File: src/rtl/textbuf_arb.sv
// Two-port arbiter in front of a single-port text RAM: display fetch (A) has priority, system writer (B) is forced after MAX_WAIT denials.
// Latency: grant is same-cycle combinational; read data and rvalid appear one cycle after the grant.
// Backpressure: a requester holds its request until ack; at most one port is acked per cycle.
module textbuf_arb #(
    parameter int ADDRW    = 14,
    parameter int DATAW    = 32,
    parameter int MAX_WAIT = 8
) (
    input  logic             clk_sys,
    input  logic             rst_sys,

    input  logic             a_req,
    input  logic [ADDRW-1:0] a_addr,
    output logic             a_ack,
    output logic             a_rvalid,
    output logic [DATAW-1:0] a_rdata,

    input  logic             b_req,
    input  logic             b_we,
    input  logic [ADDRW-1:0] b_addr,
    input  logic [DATAW-1:0] b_wdata,
    output logic             b_ack,
    output logic             b_rvalid,
    output logic [DATAW-1:0] b_rdata,

    output logic [ADDRW-1:0] mem_addr,
    output logic             mem_we,
    output logic [DATAW-1:0] mem_din,
    input  logic [DATAW-1:0] mem_dout
);

    typedef enum logic {
        PRIO_A  = 1'b0,
        FORCE_B = 1'b1
    } state_t;

    localparam logic [7:0] MAX_WAIT_C = 8'(MAX_WAIT);

    state_t           state_q, state_d;
    logic [7:0]       wait_cnt_q, wait_cnt_d;
    logic             a_pend_q, a_pend_d;
    logic             b_pend_q, b_pend_d;
    logic [DATAW-1:0] a_rdata_q, a_rdata_d;
    logic [DATAW-1:0] b_rdata_q, b_rdata_d;

    always_comb begin
        a_ack      = 1'b0;
        b_ack      = 1'b0;
        state_d    = state_q;
        wait_cnt_d = '0;

        if (!rst_sys) begin
            if (state_q == FORCE_B && b_req) begin
                b_ack = 1'b1;
            end else if (a_req) begin
                a_ack = 1'b1;
            end else if (b_req) begin
                b_ack = 1'b1;
            end
        end

        mem_we   = b_ack & b_we;
        mem_addr = b_ack ? b_addr : a_addr;
        mem_din  = b_wdata;

        if (b_req && !b_ack) begin
            wait_cnt_d = (wait_cnt_q == 8'hFF) ? wait_cnt_q : wait_cnt_q + 8'd1;
        end

        // FORCE_B lasts exactly one cycle: either B is granted or it has withdrawn.
        case (state_q)
            PRIO_A:  if (wait_cnt_d == MAX_WAIT_C) state_d = FORCE_B;
            FORCE_B: state_d = PRIO_A;
            default: state_d = PRIO_A;
        endcase

        a_pend_d = a_ack;
        b_pend_d = b_ack & ~b_we;

        a_rvalid  = a_pend_q & ~rst_sys;
        b_rvalid  = b_pend_q & ~rst_sys;
        a_rdata_d = a_rvalid ? mem_dout : a_rdata_q;
        b_rdata_d = b_rvalid ? mem_dout : b_rdata_q;
        a_rdata   = rst_sys ? '0 : a_rdata_d;
        b_rdata   = rst_sys ? '0 : b_rdata_d;
    end

    always_ff @(posedge clk_sys) begin
        if (rst_sys) begin
            state_q    <= PRIO_A;
            wait_cnt_q <= '0;
            a_pend_q   <= 1'b0;
            b_pend_q   <= 1'b0;
            a_rdata_q  <= '0;
            b_rdata_q  <= '0;
        end else begin
            state_q    <= state_d;
            wait_cnt_q <= wait_cnt_d;
            a_pend_q   <= a_pend_d;
            b_pend_q   <= b_pend_d;
            a_rdata_q  <= a_rdata_d;
            b_rdata_q  <= b_rdata_d;
        end
    end

endmodule

File: config.mk
export PLATFORM = ihp-sg13g2
export DESIGN_NAME = textbuf_arb
export DESIGN_NICKNAME = d
export VERILOG_FILES = /design/src/rtl/textbuf_arb.sv
export SDC_FILE = /design/constraint.sdc
export NUM_CORES = 1
export LEC_CHECK = 0
export ABC_AREA = 1
export BUFFER_PORTS_ARGS = -buffer_cell sg13g2_buf_2
export CAP_MARGIN = 20
export CORE_MARGIN = 24
export CORE_UTILIZATION = 46
export CTS_CLUSTER_DIAMETER = 80
export DETAILED_ROUTE_END_ITERATION = 8
export PLACE_DENSITY = 0.91
export SYNTH_ARGS = -nofsm -noshare
export SYNTH_HDL_FRONTEND = slang
export SYNTH_SLANG_ARGS = --single-unit
export TNS_END_PERCENT = 50
File: constraint.sdc
create_clock -name clk_sys -period 1.05 [get_ports clk_sys]
set_input_delay 0.0525 -clock clk_sys [delete_from_list [all_inputs] [get_ports clk_sys]]
set_output_delay 0.0525 -clock clk_sys [all_outputs]
set_load 0.01 [all_outputs]
==> out/summary.json, run 1 <==
{
  "worst_path_maximum_fanout": 8,
  "cts_buffers": 17,
  "clkSlewWorstSetupHoldPaths_ps": 30,
  "grt_start_max_net_pins": 17,
  "n_tap_cell": 0,
  "non_filler_instances": 681,
  "timing.setup.critical_path_class": "reg -> out",
  "place_ws_ps": 56.63,
  "grt-ovfl-total": 0,
  "layout_filler_cell_count": 408,
  "drt-vias-per-instance": 5.228,
  "dieHeight_um": 163.6,
  "first_pass_grt_wire_length_um": 26250,
  "ys_types": 21,
  "status": "finished, violations left",
  "yosys_warnings": 1,
  "category_of_the_worst_setup_path_launch_point": "flop",
  "critical-path-max-stage-delay_ps": 230,
  "report.final.slew_viol_count": 0,
  "final_tns_setup_ps": -2332,
  "total_non_filler_cell_area_in_the_finished_layout_um2": 10730,
  "finalSetupViolCount": 55,
  "portBuffers": 147,
  "class_of_the_tightest_hold_or_removal_check": "in -> out",
  "yosys.area.top_type": "dfrbpq_1",
  "drtIter0Drc": 300,
  "syn_area_per_cell_um2": 17.12,
  "fp.coreArea_um2": 12630,
  "grt_usage_pct": 9.028,
  "synth.cell_area_um2": 6145,
  "dp_cells": 570,
  "largest_cells_by_area_after_synthesis": "dfrbpq_1 (60%), a21oi_1 (10%), o21ai_1 (9.6%)",
  "die-width_um": 163.6,
  "timing.critical_path.arrival_ps": 1110,
  "placementRows": 29,
  "detailroute.via_count": 3560,
  "critical_path_required_ps": 1000,
  "cts_root_buffer": "buf_4",
  "ios": 212,
  "leakage_nw": 244.3,
  "worst-path-stages": 5,
  "path_delay_family": "buffers and inverters",
  "die_area_um2": 26760,
  "timing.slew.headroom_pct": 91.71,
  "worst-slew-pin-transition_ps": 207.8,
  "htree_num_levels": 4,
  "post-route-period-util_pct": 110.7,
  "slowest_stage": "dfrbpq_2",
  "postSynthCellCount": 359,
  "synth-main-ff-cell": "dfrbpq_1",
  "leading_cell_type_in_the_layout_fill_and_taps_excluded": "buf_2",
  "final_weighted_congestion_in_routability_driven_placement": 0.6254,
  "most-common-layout-cells": "buf_2 (155), tiehi (75), dfrbpq_1 (73)",
  "initial_utilization_pct": 48.66,
  "post_dp_cell_area_um2": 8116,
  "post-route-min-period_ps": 1162,
  "cts_sinks": 75,
  "worstPathBufferInverterCount": 3,
  "postSynthRegisterBits": 75,
  "drt-pass1-iter-count": 4,
  "latest_clock_arrival_within_the_worst_skew_pair_ps": 330,
  "failing_checks": "max-fanout violations, negative setup slack",
  "power_density_nw_per_um2": 633.3,
  "cp_cell_sequence": "buf_16 > buf_8 > o21ai_1 > a21oi_2 > buf_2",
  "dp.final_hpwl_um": 12720,
  "wl_um": 18950,
  "peakVddDrop_mv": 8.923,
  "post-route-worst-setup-slack_ps": -112.4,
  "layout_cell_share_with_drive_strength_beyond_1_pct": 40.97,
  "pins_over_their_fanout_limit": 1,
  "fmax_mhz": 860.3,
  "remaining_design_rule_violation_count": 0,
  "first_global_vias": 3563,
  "worst-r2r-cell-count": 6,
  "ant_nets": 0,
  "fin_util_pct": 84.99,
  "tritoncts": "built",
  "final_hold_viol_count": 0,
  "maxCapViolations": 0,
  "unrepaired_setup_endpoints_after_global_routing": "yes",
  "clock_tree.buffer_depth": 2,
  "routedWlPerCell_um": 27.83,
  "cp-end-kind": "output pin",
  "antenna_found_initial": 0,
  "ys_seq_area_share_pct": 59.79,
  "num_antenna_cells": 0,
  "worst_clock_skew_ps": 3.499,
  "area.growth.synth_to_final_pct": 74.64,
  "post-synth-top-area-fraction_pct": 59.79,
  "min_path_cells": 0,
  "nNetsFinal": 775
}
[flip-flops by register name, summed over array words and instances, names as in the netlist]
signal,count
wait_cnt_q,8
a_rdata_q,32
a_pend_q,1
b_rdata_q,32
b_pend_q,1
state_q,1
[stage by stage]
stage	total power, mW	hold WS, ps
6_report	6.797	105.0
2_1_floorplan	4.344	108.4
4_1_cts	6.672	76.67
5_1_grt	7.019	105.1
3_5_place_dp	4.620	105.0
3_3_place_gp	4.595	105.0
[power by group]
| part | switching [mW] | total (mW) | internal, mW |
|---|---|---|---|
| combinational | 0.396 | 0.874 | 0.477 |
| clock | 0.723 | 1.88 | 1.16 |
| sequential | 0.0287 | 4.04 | 4.01 |
[Yosys cell counts (all sizes together), types with 2 or more instances]
cell / count
nand2b: 2
nand2: 9
dfrbpq: 75
nor3: 3
nor2: 11
xnor2: 4
a21oi: 70
o21ai: 65
mux2: 14
nor2b: 5
inv: 41
buf: 55
[layout make-up]
type                            instances  area, um2  area share, %
Multi-Input combinational cell        187       2130          19.85
Sequential cell                        75       3678          34.27
Clock inverter                          5      27.22         0.2536
Tie cell                               75      544.3          5.072
Clock buffer                           17      391.9          3.652
Inverter                               41      230.4          2.147
Timing Repair Buffer                  281       3730          34.76
[path summary, 6_finish.rpt]
path,start,endpoint,slack (ps)
min reg2reg,b_rdata_q[7],b_rdata_q[7],320
min,b_wdata[27],mem_din[27],110
max reg2reg,wait_cnt_q[1],wait_cnt_q[3],40
max,a_pend_q,a_rdata[13],-110
[cell families (layout without fill, tap and decap cells)]
logic type	after synthesis	after routing	share of synthesized area (%)
AOI/OAI and AO/OA	135	135	19.93
buffers and inverters	96	344	10.22
DFF	75	75	59.79
and+or+nand+nor	33	33	4.635
muxes	14	14	4.133
xor gates and xnor gates	5	5	1.181
other	1	75	0.1181
[what timing repair did]
action / in CTS / in global routing
setup endpoints to repair: 79 / 88
gates resized for setup: 86 / 73
hold buffers: 36 / 0
pin swaps: 17 / 46
setup buffers: 30 / 33
endpoints found under the hold margin: 65 / 0
[layer usage]
| metal | share of wire [%] | GRT usage [%] | wire length [um] | vias up |
|---|---|---|---|---|
| Metal1 | - | - | - | 1795 |
| Metal2 | 58 | 24.36 | 10920 | 1647 |
| Metal3 | 38 | 12.57 | 7185 | 118 |
| Metal4 | 4.5 | 0.5971 | 845 | 0 |
| Metal5 | 0 | 0 | 0 | - |
[worst register-to-register path, stage delays in order (launching register included)]
cell	delay (ps)
dfrbpq_1	200
nand2_2	70
nor3_2	140
nand3_1	150
nor3_2	170
inv_2	80
a21oi_1	70
No activity file was read; power rests on OpenSTA's default activity.
==> run 2: changes to the inputs <==
SETUP_SLACK_MARGIN = 0.5   (was default)
==> run 2 against run 1 <==
Effect of this change: the flow finishes with violations (negative hold slack, max-fanout violations, negative setup slack); die area unchanged; final cell count grew 6.0%; sequential share of layout area up 0.27 points; core utilization down 0.50 points; critical path depth rose by 5; non-clock buffer count is 31 higher; largest cell class is now sequential cells.
==> out/summary.json, run 2 (synthesis results as in run 1) <==
{
  "maxCapViolations": {"value": 0, "change": "unchanged"},
  "switching_share": {"value": 18.00, "unit": "%", "change": "+1.1 points"},
  "p_total": {"value": 6.979, "unit": "mW", "change": "+2.7%"},
  "worst-r2r-cell-count": {"value": 10, "change": "+4"},
  "cts_root_buffer": "buf_4",
  "latest_clock_arrival_within_the_worst_skew_pair": {"value": 330, "unit": "ps", "change": "about the same"},
  "htree_num_levels": {"value": 4, "change": "unchanged"},
  "area.growth.synth_to_final_pct": 73.61,
  "nNetsFinal": {"value": 806, "change": "+4.0%"},
  "initial_utilization": {"value": 48.66, "unit": "%", "change": "unchanged"},
  "power_density": {"value": 654.2, "unit": "nW/um2", "change": "+3.3%"},
  "fmax": {"value": 847.4, "unit": "MHz", "change": "-1.5%"},
  "num_antenna_cells": {"value": 0, "change": "unchanged"},
  "failing_checks": "negative hold slack, max-fanout violations, negative setup slack",
  "clkSlewWorstSetupHoldPaths": {"value": 30, "unit": "ps", "change": "about the same"},
  "most-common-layout-cells": "buf_2 (164), buf_1 (114), tiehi (75)",
  "min_path_cells": {"value": 3, "change": "+3"},
  "layout_cell_share_with_drive_strength_beyond_1": {"value": 42.38, "unit": "%", "change": "+1.4 points"},
  "routed-wl-metal4": {"value": 946, "unit": "um", "change": "+12%"},
  "class_of_the_tightest_hold_or_removal_check": "in -> reg",
  "post-route-min-period": {"value": 1180, "unit": "ps", "change": "+17.61 ps"},
  "timing.setup.critical_path_class": "reg -> reg",
  "unrepaired_setup_endpoints_after_global_routing": "yes",
  "dp_cells": {"value": 567, "change": "-0.53%"},
  "report.final.slew_viol_count": {"value": 0, "change": "unchanged"},
  "die_area": {"value": 26760, "unit": "um2", "change": "unchanged"},
  "dp.final_hpwl": {"value": 12550, "unit": "um", "change": "-1.4%"},
  "leading_cell_type_in_the_layout_fill_and_taps_excluded": "buf_2",
  "timing.slew.headroom": {"value": 92.23, "unit": "%", "change": "+0.52 points"},
  "comb_power_share": {"value": 12.4, "unit": "%", "change": "-0.5 points"},
  "antenna_found_initial": {"value": 0, "change": "unchanged"},
  "tritoncts": "built",
  "fin_util": {"value": 84.48, "unit": "%", "change": "-0.50 points"},
  "cts_buffers": {"value": 17, "change": "unchanged"},
  "peakVddDrop": {"value": 9.835, "unit": "mV", "change": "+10%"},
  "fp.coreArea": {"value": 12630, "unit": "um2", "change": "unchanged"},
  "grt-ovfl-total": {"value": 0, "change": "unchanged"},
  "drt-vias-per-instance": {"value": 5.330, "change": "+2.0%"},
  "total_non_filler_cell_area_in_the_finished_layout": {"value": 10670, "unit": "um2", "change": "-0.59%"},
  "largest_registers": "a_rdata_q: 32 flops, b_rdata_q: 32 flops, wait_cnt_q: 8 flops",
  "final_hold_viol_count": {"value": 42, "change": "+42"},
  "cts.hold.buffers_added": {"value": 3, "change": "-92%"},
  "routedWlPerCell": {"value": 27.42, "unit": "um", "change": "-1.5%"},
  "category_of_the_worst_setup_path_launch_point": "flop",
  "remaining_design_rule_violation_count": {"value": 0, "change": "unchanged"},
  "detailroute.via_count": {"value": 3848, "change": "+8.1%"},
  "portBuffers": {"value": 147, "change": "unchanged"},
  "final_tns_setup": {"value": -4218, "unit": "ps", "change": "-1887 ps"},
  "power_report.internal_total": {"value": 5.723, "unit": "mW", "change": "+1.3%"},
  "non_filler_instances": {"value": 722, "change": "+6.0%"},
  "placementRows": {"value": 29, "change": "unchanged"},
  "clock_tree.buffer_depth": {"value": 2, "change": "unchanged"},
  "cts_sinks": {"value": 75, "change": "unchanged"},
  "die-width": {"value": 163.6, "unit": "um", "change": "unchanged"},
  "drt-metal2-wl": {"value": 11220, "unit": "um", "change": "+2.7%"},
  "clock_power_share": {"value": 29.8, "unit": "%", "change": "+2.1 points"},
  "power.switching": {"value": 1.256, "unit": "mW", "change": "+9.4%"},
  "dieHeight": {"value": 163.6, "unit": "um", "change": "unchanged"},
  "n_tap_cell": {"value": 0, "change": "unchanged"},
  "drtIter0Drc": {"value": 243, "change": "-19%"},
  "ios": {"value": 212, "change": "unchanged"},
  "hold_ws": {"value": -63.92, "unit": "ps", "change": "-168.9 ps"},
  "cp-end-kind": "flop",
  "leakage": {"value": 241.9, "unit": "nW", "change": "-1.0%"},
  "worst_clock_skew": {"value": 4.009, "unit": "ps", "change": "+0.5110 ps"},
  "first_global_vias": {"value": 3700, "change": "+3.8%"},
  "drt-pass1-iter-count": {"value": 4, "change": "unchanged"},
  "status": "finished, violations left",
  "worst_path_maximum_fanout": {"value": 2, "change": "-6"},
  "first_pass_grt_wire_length": {"value": 26540, "unit": "um", "change": "+1.1%"},
  "post-route-period-util": {"value": 112.4, "unit": "%", "change": "+1.7 points"},
  "metal3_length": {"value": 7631, "unit": "um", "change": "+6.2%"},
  "grt_usage": {"value": 8.969, "unit": "%", "change": "-0.060 points"},
  "pins_over_their_fanout_limit": {"value": 1, "change": "unchanged"},
  "final_weighted_congestion_in_routability_driven_placement": {"value": 0.6369, "change": "+1.8%"},
  "post-route-worst-setup-slack": {"value": -130.0, "unit": "ps", "change": "-17.61 ps"},
  "timing.critical_path.arrival": {"value": 1380, "unit": "ps", "change": "+270 ps"},
  "pwr-share-seq": {"value": 57.9, "unit": "%", "change": "-1.5 points"},
  "critical_path_required": {"value": 1250, "unit": "ps", "change": "+250 ps"},
  "ant_nets": {"value": 0, "change": "unchanged"},
  "finalSetupViolCount": {"value": 87, "change": "+58%"},
  "grt_start_max_net_pins": {"value": 17, "change": "unchanged"},
  "post_dp_cell_area": {"value": 8299, "unit": "um2", "change": "+2.3%"},
  "wl": {"value": 19800, "unit": "um", "change": "+4.5%"},
  "worst-slew-pin-transition": {"value": 194.7, "unit": "ps", "change": "-13.08 ps"}
}
[run 2: area by class of cell]
type                            instances  area, um2
Timing Repair Buffer                  312       3489
Fill cell                             397       1960
Clock inverter                          5      27.22
Clock buffer                           27      464.5
Inverter                               41      235.9
Multi-Input combinational cell        187       2223
Tie cell                               75      544.3
Sequential cell                        75       3685
[run 2: worst max-delay path: stages, from the launching register on]
cell and delay [ps]:
dfrbpq_2 190, nand2b_1 120, buf_1 80, buf_1 60, buf_1 60, buf_1 70
nor2b_2 100, nand2_2 70, nor4_2 120, nand2_1 100, nor2_1 80
[run 2: power by group through the flow]
stage	sequential (mW)	combinational, mW	clock, mW
finish	4.04	0.862	2.08
global route	4.04	0.930	2.21
CTS	4.04	0.747	2.07
detailed placement	4.08	0.563	0
global placement	4.07	0.543	0
floorplan	4.07	0.373	0
[run 2: final timing paths]
| kind | startpoint | endpoint | slack [ps] |
|---|---|---|---|
| setup reg to reg | state_q | state_q | -130 |
| setup / recovery | state_q | state_q | -130 |
| hold reg to reg | a_rdata_q[9] | a_rdata_q[9] | 330 |
| hold / removal | mem_dout[24] | b_rdata_q[24] | -60 |
[run 2: per-stage QoR]
stage                     hold slack (ps)  setup WS [ps]
final                              -63.92         -130.0
after global routing               -86.01         -189.2
after CTS                          -84.92         -69.40
after detailed placement            105.0          10.04
after global placement              105.0          97.32
after floorplan                     108.3          157.0
[run 2: routing by layer]
| metal | GRT usage [%] | up-vias | share of wire (%) |
|---|---|---|---|
| Metal5 | 0 | - | 0 |
| Metal4 | 0.5800 | 0 | 4.8 |
| Metal3 | 12.29 | 155 | 39 |
| Metal2 | 24.46 | 1831 | 57 |
| Metal1 | - | 1862 | - |
[run 2: repair_timing]
action,CTS,global route
pin swaps,34,22
endpoints found under the setup margin,157,158
setup buffers,95,25
resized for setup,83,42
hold endpoints to repair,55,45
==> run 3: changes to the inputs <==
ABC_AREA = default   (was 1)
CORE_UTILIZATION = 35   (was 46)
PLACE_DENSITY = 0.73   (was 0.91)
==> run 3 against run 2 <==
Effect of this change: the flow still finishes with violations (negative hold slack, max-fanout violations, negative setup slack); clock skew increased by 6.2 ps; first-iteration DRC count fell by 50%; hold slack worse by 40 ps; via count shrank 11%; final cell count fell by 3.2%; sequential power fell by 1%; core utilization decreased by 25 points; wire length decreased by 9.0%; worst setup slack better by 22 ps; synthesized cell count increased by 7.2%; die area increased by 27%; largest cell class unchanged; highest routed layer unchanged.
==> out/summary.json, run 3 <==
{
  "status": "finished, violations left",
  "failing_checks": "negative hold slack, max-fanout violations, negative setup slack",
  "ys_seq_area_share": {"value": 56.44, "unit": "%", "change": "-3.3 points"},
  "synth_simple_gate_area_share": {"value": 20.79, "unit": "%", "change": "+16 points"},
  "fp.coreArea": {"value": 18040, "unit": "um2", "change": "+43%"},
  "grt_usage": {"value": 6.811, "unit": "%", "change": "-2.2 points"},
  "pins_over_their_fanout_limit": {"value": 1, "change": "unchanged"},
  "post-synth-top-area-fraction": {"value": 56.44, "unit": "%", "change": "-3.3 points"},
  "maxCapViolations": {"value": 0, "change": "unchanged"},
  "remaining_design_rule_violation_count": {"value": 0, "change": "unchanged"},
  "cts.hold.buffers_added": {"value": 4, "change": "+1"},
  "synth.area.mux_share": {"value": 3.902, "unit": "%", "change": "-0.23 points"},
  "htree_num_levels": {"value": 4, "change": "unchanged"},
  "tritoncts": "built",
  "timing.rr.start": "a_pend_q",
  "latest_clock_arrival_within_the_worst_skew_pair": {"value": 330, "unit": "ps", "change": "about the same"},
  "power_density": {"value": 631.8, "unit": "nW/um2", "change": "-3.4%"},
  "slowest_stage": "dfrbpq_2",
  "layout_cell_share_with_drive_strength_beyond_1": {"value": 46.64, "unit": "%", "change": "+4.3 points"},
  "postSynthRegisterBits": {"value": 75, "change": "unchanged"},
  "postSynthCellCount": {"value": 385, "change": "+7.2%"},
  "routedWlPerCell": {"value": 25.77, "unit": "um", "change": "-6.0%"},
  "dp.final_hpwl": {"value": 13420, "unit": "um", "change": "+6.9%"},
  "yosys_warnings": {"value": 1, "change": "unchanged"},
  "hold_ws": {"value": -104.4, "unit": "ps", "change": "-40.49 ps"},
  "grt-ovfl-total": {"value": 0, "change": "unchanged"},
  "grt_start_max_net_pins": {"value": 17, "change": "unchanged"},
  "final_hold_viol_count": {"value": 49, "change": "+17%"},
  "non_filler_instances": {"value": 699, "change": "-3.2%"},
  "worst_path_maximum_fanout": {"value": 7, "change": "+5"},
  "critical-path-max-stage-delay": {"value": 230, "unit": "ps", "change": "+40 ps"},
  "timing.slew.headroom": {"value": 90.05, "unit": "%", "change": "-2.2 points"},
  "min_path_cells": {"value": 2, "change": "-1"},
  "num_antenna_cells": {"value": 0, "change": "unchanged"},
  "placementRows": {"value": 35, "change": "+21%"},
  "fin_util": {"value": 59.57, "unit": "%", "change": "-25 points"},
  "first_pass_grt_wire_length": {"value": 25620, "unit": "um", "change": "-3.5%"},
  "finalSetupViolCount": {"value": 80, "change": "-8.0%"},
  "cts_buffers": {"value": 17, "change": "unchanged"},
  "dp_cells": {"value": 590, "change": "+4.1%"},
  "die_area": {"value": 34000, "unit": "um2", "change": "+27%"},
  "die-width": {"value": 184.4, "unit": "um", "change": "+13%"},
  "initial_utilization": {"value": 36.10, "unit": "%", "change": "-13 points"},
  "nNetsFinal": {"value": 783, "change": "-2.9%"},
  "synth_comb_area_leader": "simple AND/OR/NAND/NOR gates",
  "ys_types": {"value": 28, "change": "+33%"},
  "area.growth.synth_to_final_pct": 65.02,
  "worst_path_most_repeated_cell": "buf_16",
  "path_delay_family": "buffers and inverters",
  "report.final.slew_viol_count": {"value": 0, "change": "unchanged"},
  "post-route-worst-setup-slack": {"value": -107.9, "unit": "ps", "change": "+22.10 ps"},
  "category_of_the_worst_setup_path_launch_point": "flop",
  "worstPathBufferInverterCount": {"value": 4, "change": "unchanged"},
  "min-delay-start": "rst_sys",
  "wl": {"value": 18010, "unit": "um", "change": "-9.0%"},
  "worst-r2r-cell-count": {"value": 10, "change": "unchanged"},
  "timing.setup.critical_path_class": "reg -> out",
  "synth.cell_area": {"value": 6510, "unit": "um2", "change": "+5.9%"},
  "synth_common_cells": "dfrbpq_1 (75), a21oi_1 (70), nand2_1 (67)",
  "worst-slew-pin-transition": {"value": 249.6, "unit": "ps", "change": "+54.81 ps"},
  "final_weighted_congestion_in_routability_driven_placement": {"value": 0.5375, "change": "-16%"},
  "largest_cells_by_area_after_synthesis": "dfrbpq_1 (56%), a21oi_1 (9.8%), nand2b_1 (9.2%)",
  "holdPathEnd": "b_rdata_q[0]",
  "n_tap_cell": {"value": 0, "change": "unchanged"},
  "ios": {"value": 212, "change": "unchanged"},
  "drt-vias-per-instance": {"value": 4.901, "change": "-8.0%"},
  "worst-r2r-setup-slack": {"value": -100, "unit": "ps", "change": "+30 ps"},
  "fmax": {"value": 863.6, "unit": "MHz", "change": "+1.9%"},
  "cp_cell_sequence": "buf_8 > buf_16 > buf_16 > nand2b_1 > a21oi_2 > buf_2",
  "class_of_the_tightest_hold_or_removal_check": "in -> reg",
  "ant_nets": {"value": 0, "change": "unchanged"},
  "peakVddDrop": {"value": 8.629, "unit": "mV", "change": "-12%"},
  "yosys.area.top_type": "dfrbpq_1",
  "first_global_vias": {"value": 3559, "change": "-3.8%"},
  "antenna_found_initial": {"value": 0, "change": "unchanged"},
  "yosys.area_share.xor_xnor": {"value": 0.2230, "unit": "%", "change": "-0.96 points"},
  "clock_tree.buffer_depth": {"value": 2, "change": "unchanged"},
  "dieHeight": {"value": 184.4, "unit": "um", "change": "+13%"},
  "drt-pass1-iter-count": {"value": 4, "change": "unchanged"},
  "worst_clock_skew": {"value": 10.22, "unit": "ps", "change": "+6.207 ps"},
  "clkSlewWorstSetupHoldPaths": {"value": 30, "unit": "ps", "change": "about the same"},
  "unrepaired_setup_endpoints_after_global_routing": "yes",
  "portBuffers": {"value": 147, "change": "unchanged"},
  "leakage": {"value": 548.9, "unit": "nW", "change": "+130%"},
  "critical_path_required": {"value": 1000, "unit": "ps", "change": "-250 ps"},
  "detailroute.via_count": {"value": 3426, "change": "-11%"},
  "post-route-min-period": {"value": 1158, "unit": "ps", "change": "-22.10 ps"},
  "largest_registers": "a_rdata_q: 32 flops, b_rdata_q: 32 flops, wait_cnt_q: 8 flops",
  "total_non_filler_cell_area_in_the_finished_layout": {"value": 10740, "unit": "um2", "change": "+0.70%"},
  "yosysMostFrequentCell": "dfrbpq_1",
  "cp-end-kind": "output pin",
  "synth-main-ff-cell": "dfrbpq_1",
  "drtIter0Drc": {"value": 121, "change": "-50%"},
  "cts_root_buffer": "buf_4",
  "leading_cell_type_in_the_layout_fill_and_taps_excluded": "buf_2",
  "post_dp_cell_area": {"value": 8680, "unit": "um2", "change": "+4.6%"},
  "syn_area_per_cell": {"value": 16.91, "unit": "um2", "change": "-1.2%"},
  "most-common-layout-cells": "buf_2 (152), buf_1 (85), tiehi (75)",
  "cts_sinks": {"value": 75, "change": "unchanged"},
  "synth_compound_gate_area_share": {"value": 10.56, "unit": "%", "change": "-9.4 points"},
  "timing.critical_path.arrival": {"value": 1110, "unit": "ps", "change": "-270 ps"},
  "timing.rr.end": "a_rdata_q[28]",
  "post-route-period-util": {"value": 110.3, "unit": "%", "change": "-2.1 points"}
}
run 3: changes by cell type after synthesis, moves of 3 or more:
cell / delta
nand2_1: +59
xnor2_1: -3
o21ai_1: -65
nor2_1: -8
nand2b_1: +64
inv_1: -36
and4_1: +4
buf_1: -3
run 3: where the power goes:
group / switching (mW) / internal (mW)
registers: 0.0202 / 3.97
clock network: 0.817 / 1.27
logic: 0.324 / 0.391
total: 1.16 / 5.63
run 3: worst max path at each step:
stage / start / end / slack, ps / cells after the start
finish: a_pend_q / a_rdata[28] / -110 / 6
detailed placement: state_q / mem_addr[7] / 80 / 5
global route: a_pend_q / a_rdata[28] / -190 / 6
floorplan: wait_cnt_q[1] / wait_cnt_q[6] / 270 / 4
CTS: state_q / mem_addr[7] / -90 / 5
global placement: state_q / mem_addr[11] / 120 / 5
run 3: repair_timing:
action / in CTS / in global routing
pin swaps: 34 / 35
setup buffers: 51 / 22
gates cloned: 0 / 0
resized for setup: 80 / 33
endpoints found under the setup margin: 157 / 158
hold endpoints to repair: 61 / 53
run 3: layout make-up:
cell class | instances | area [um2]
fillers | 940 | 7292
flip-flops and latches | 75 | 3681
repair buffers | 265 | 3130
multi-input cells | 248 | 2874
tie cells | 75 | 544.3
clock buffers | 27 | 464.5
clock inverters | 5 | 27.22
inverters | 4 | 21.77
run 3: worst reg2reg max path, stage by stage (launching register included):
cell and delay (ps):
dfrbpq_2 230, buf_8 100, buf_16 70, buf_16 70, nand2b_1 110, a21oi_2 100
buf_1 100, buf_1 70, buf_1 60, buf_1 70, buf_1 70
run 3: cells by family after synthesis:
| group | count (synthesis) |
|---|---|
| other | 1 |
| flip-flops | 75 |
| XOR/XNOR | 1 |
| multiplexers | 14 |
| AND/OR/NAND/NOR | 159 |
| AO/OA/AOI/OAI | 74 |
| buffers and inverters | 61 |
run 3: per-stage QoR:
| stage | setup slack [ps] | total power, mW | setup TNS [ps] |
|---|---|---|---|
| finish | -107.9 | 6.788 | -3768 |
| global route | -194.4 | 7.059 | -11120 |
| CTS | -94.30 | 6.779 | -4544 |
| detailed placement | 84.36 | 4.553 | 0 |
| global placement | 119.2 | 4.539 | 0 |
| floorplan | 272.6 | 4.388 | 0 |
run 3: routing by layer:
metal   routed length, um  share of wire (%)  track usage [%]  up-vias
Metal4                300                1.7           0.2658        0
Metal5                  0                  0                0        -
Metal2              10710                 59            18.04     1526
Metal3               7003                 39            9.908       67
Metal1                  -                  -                -     1833
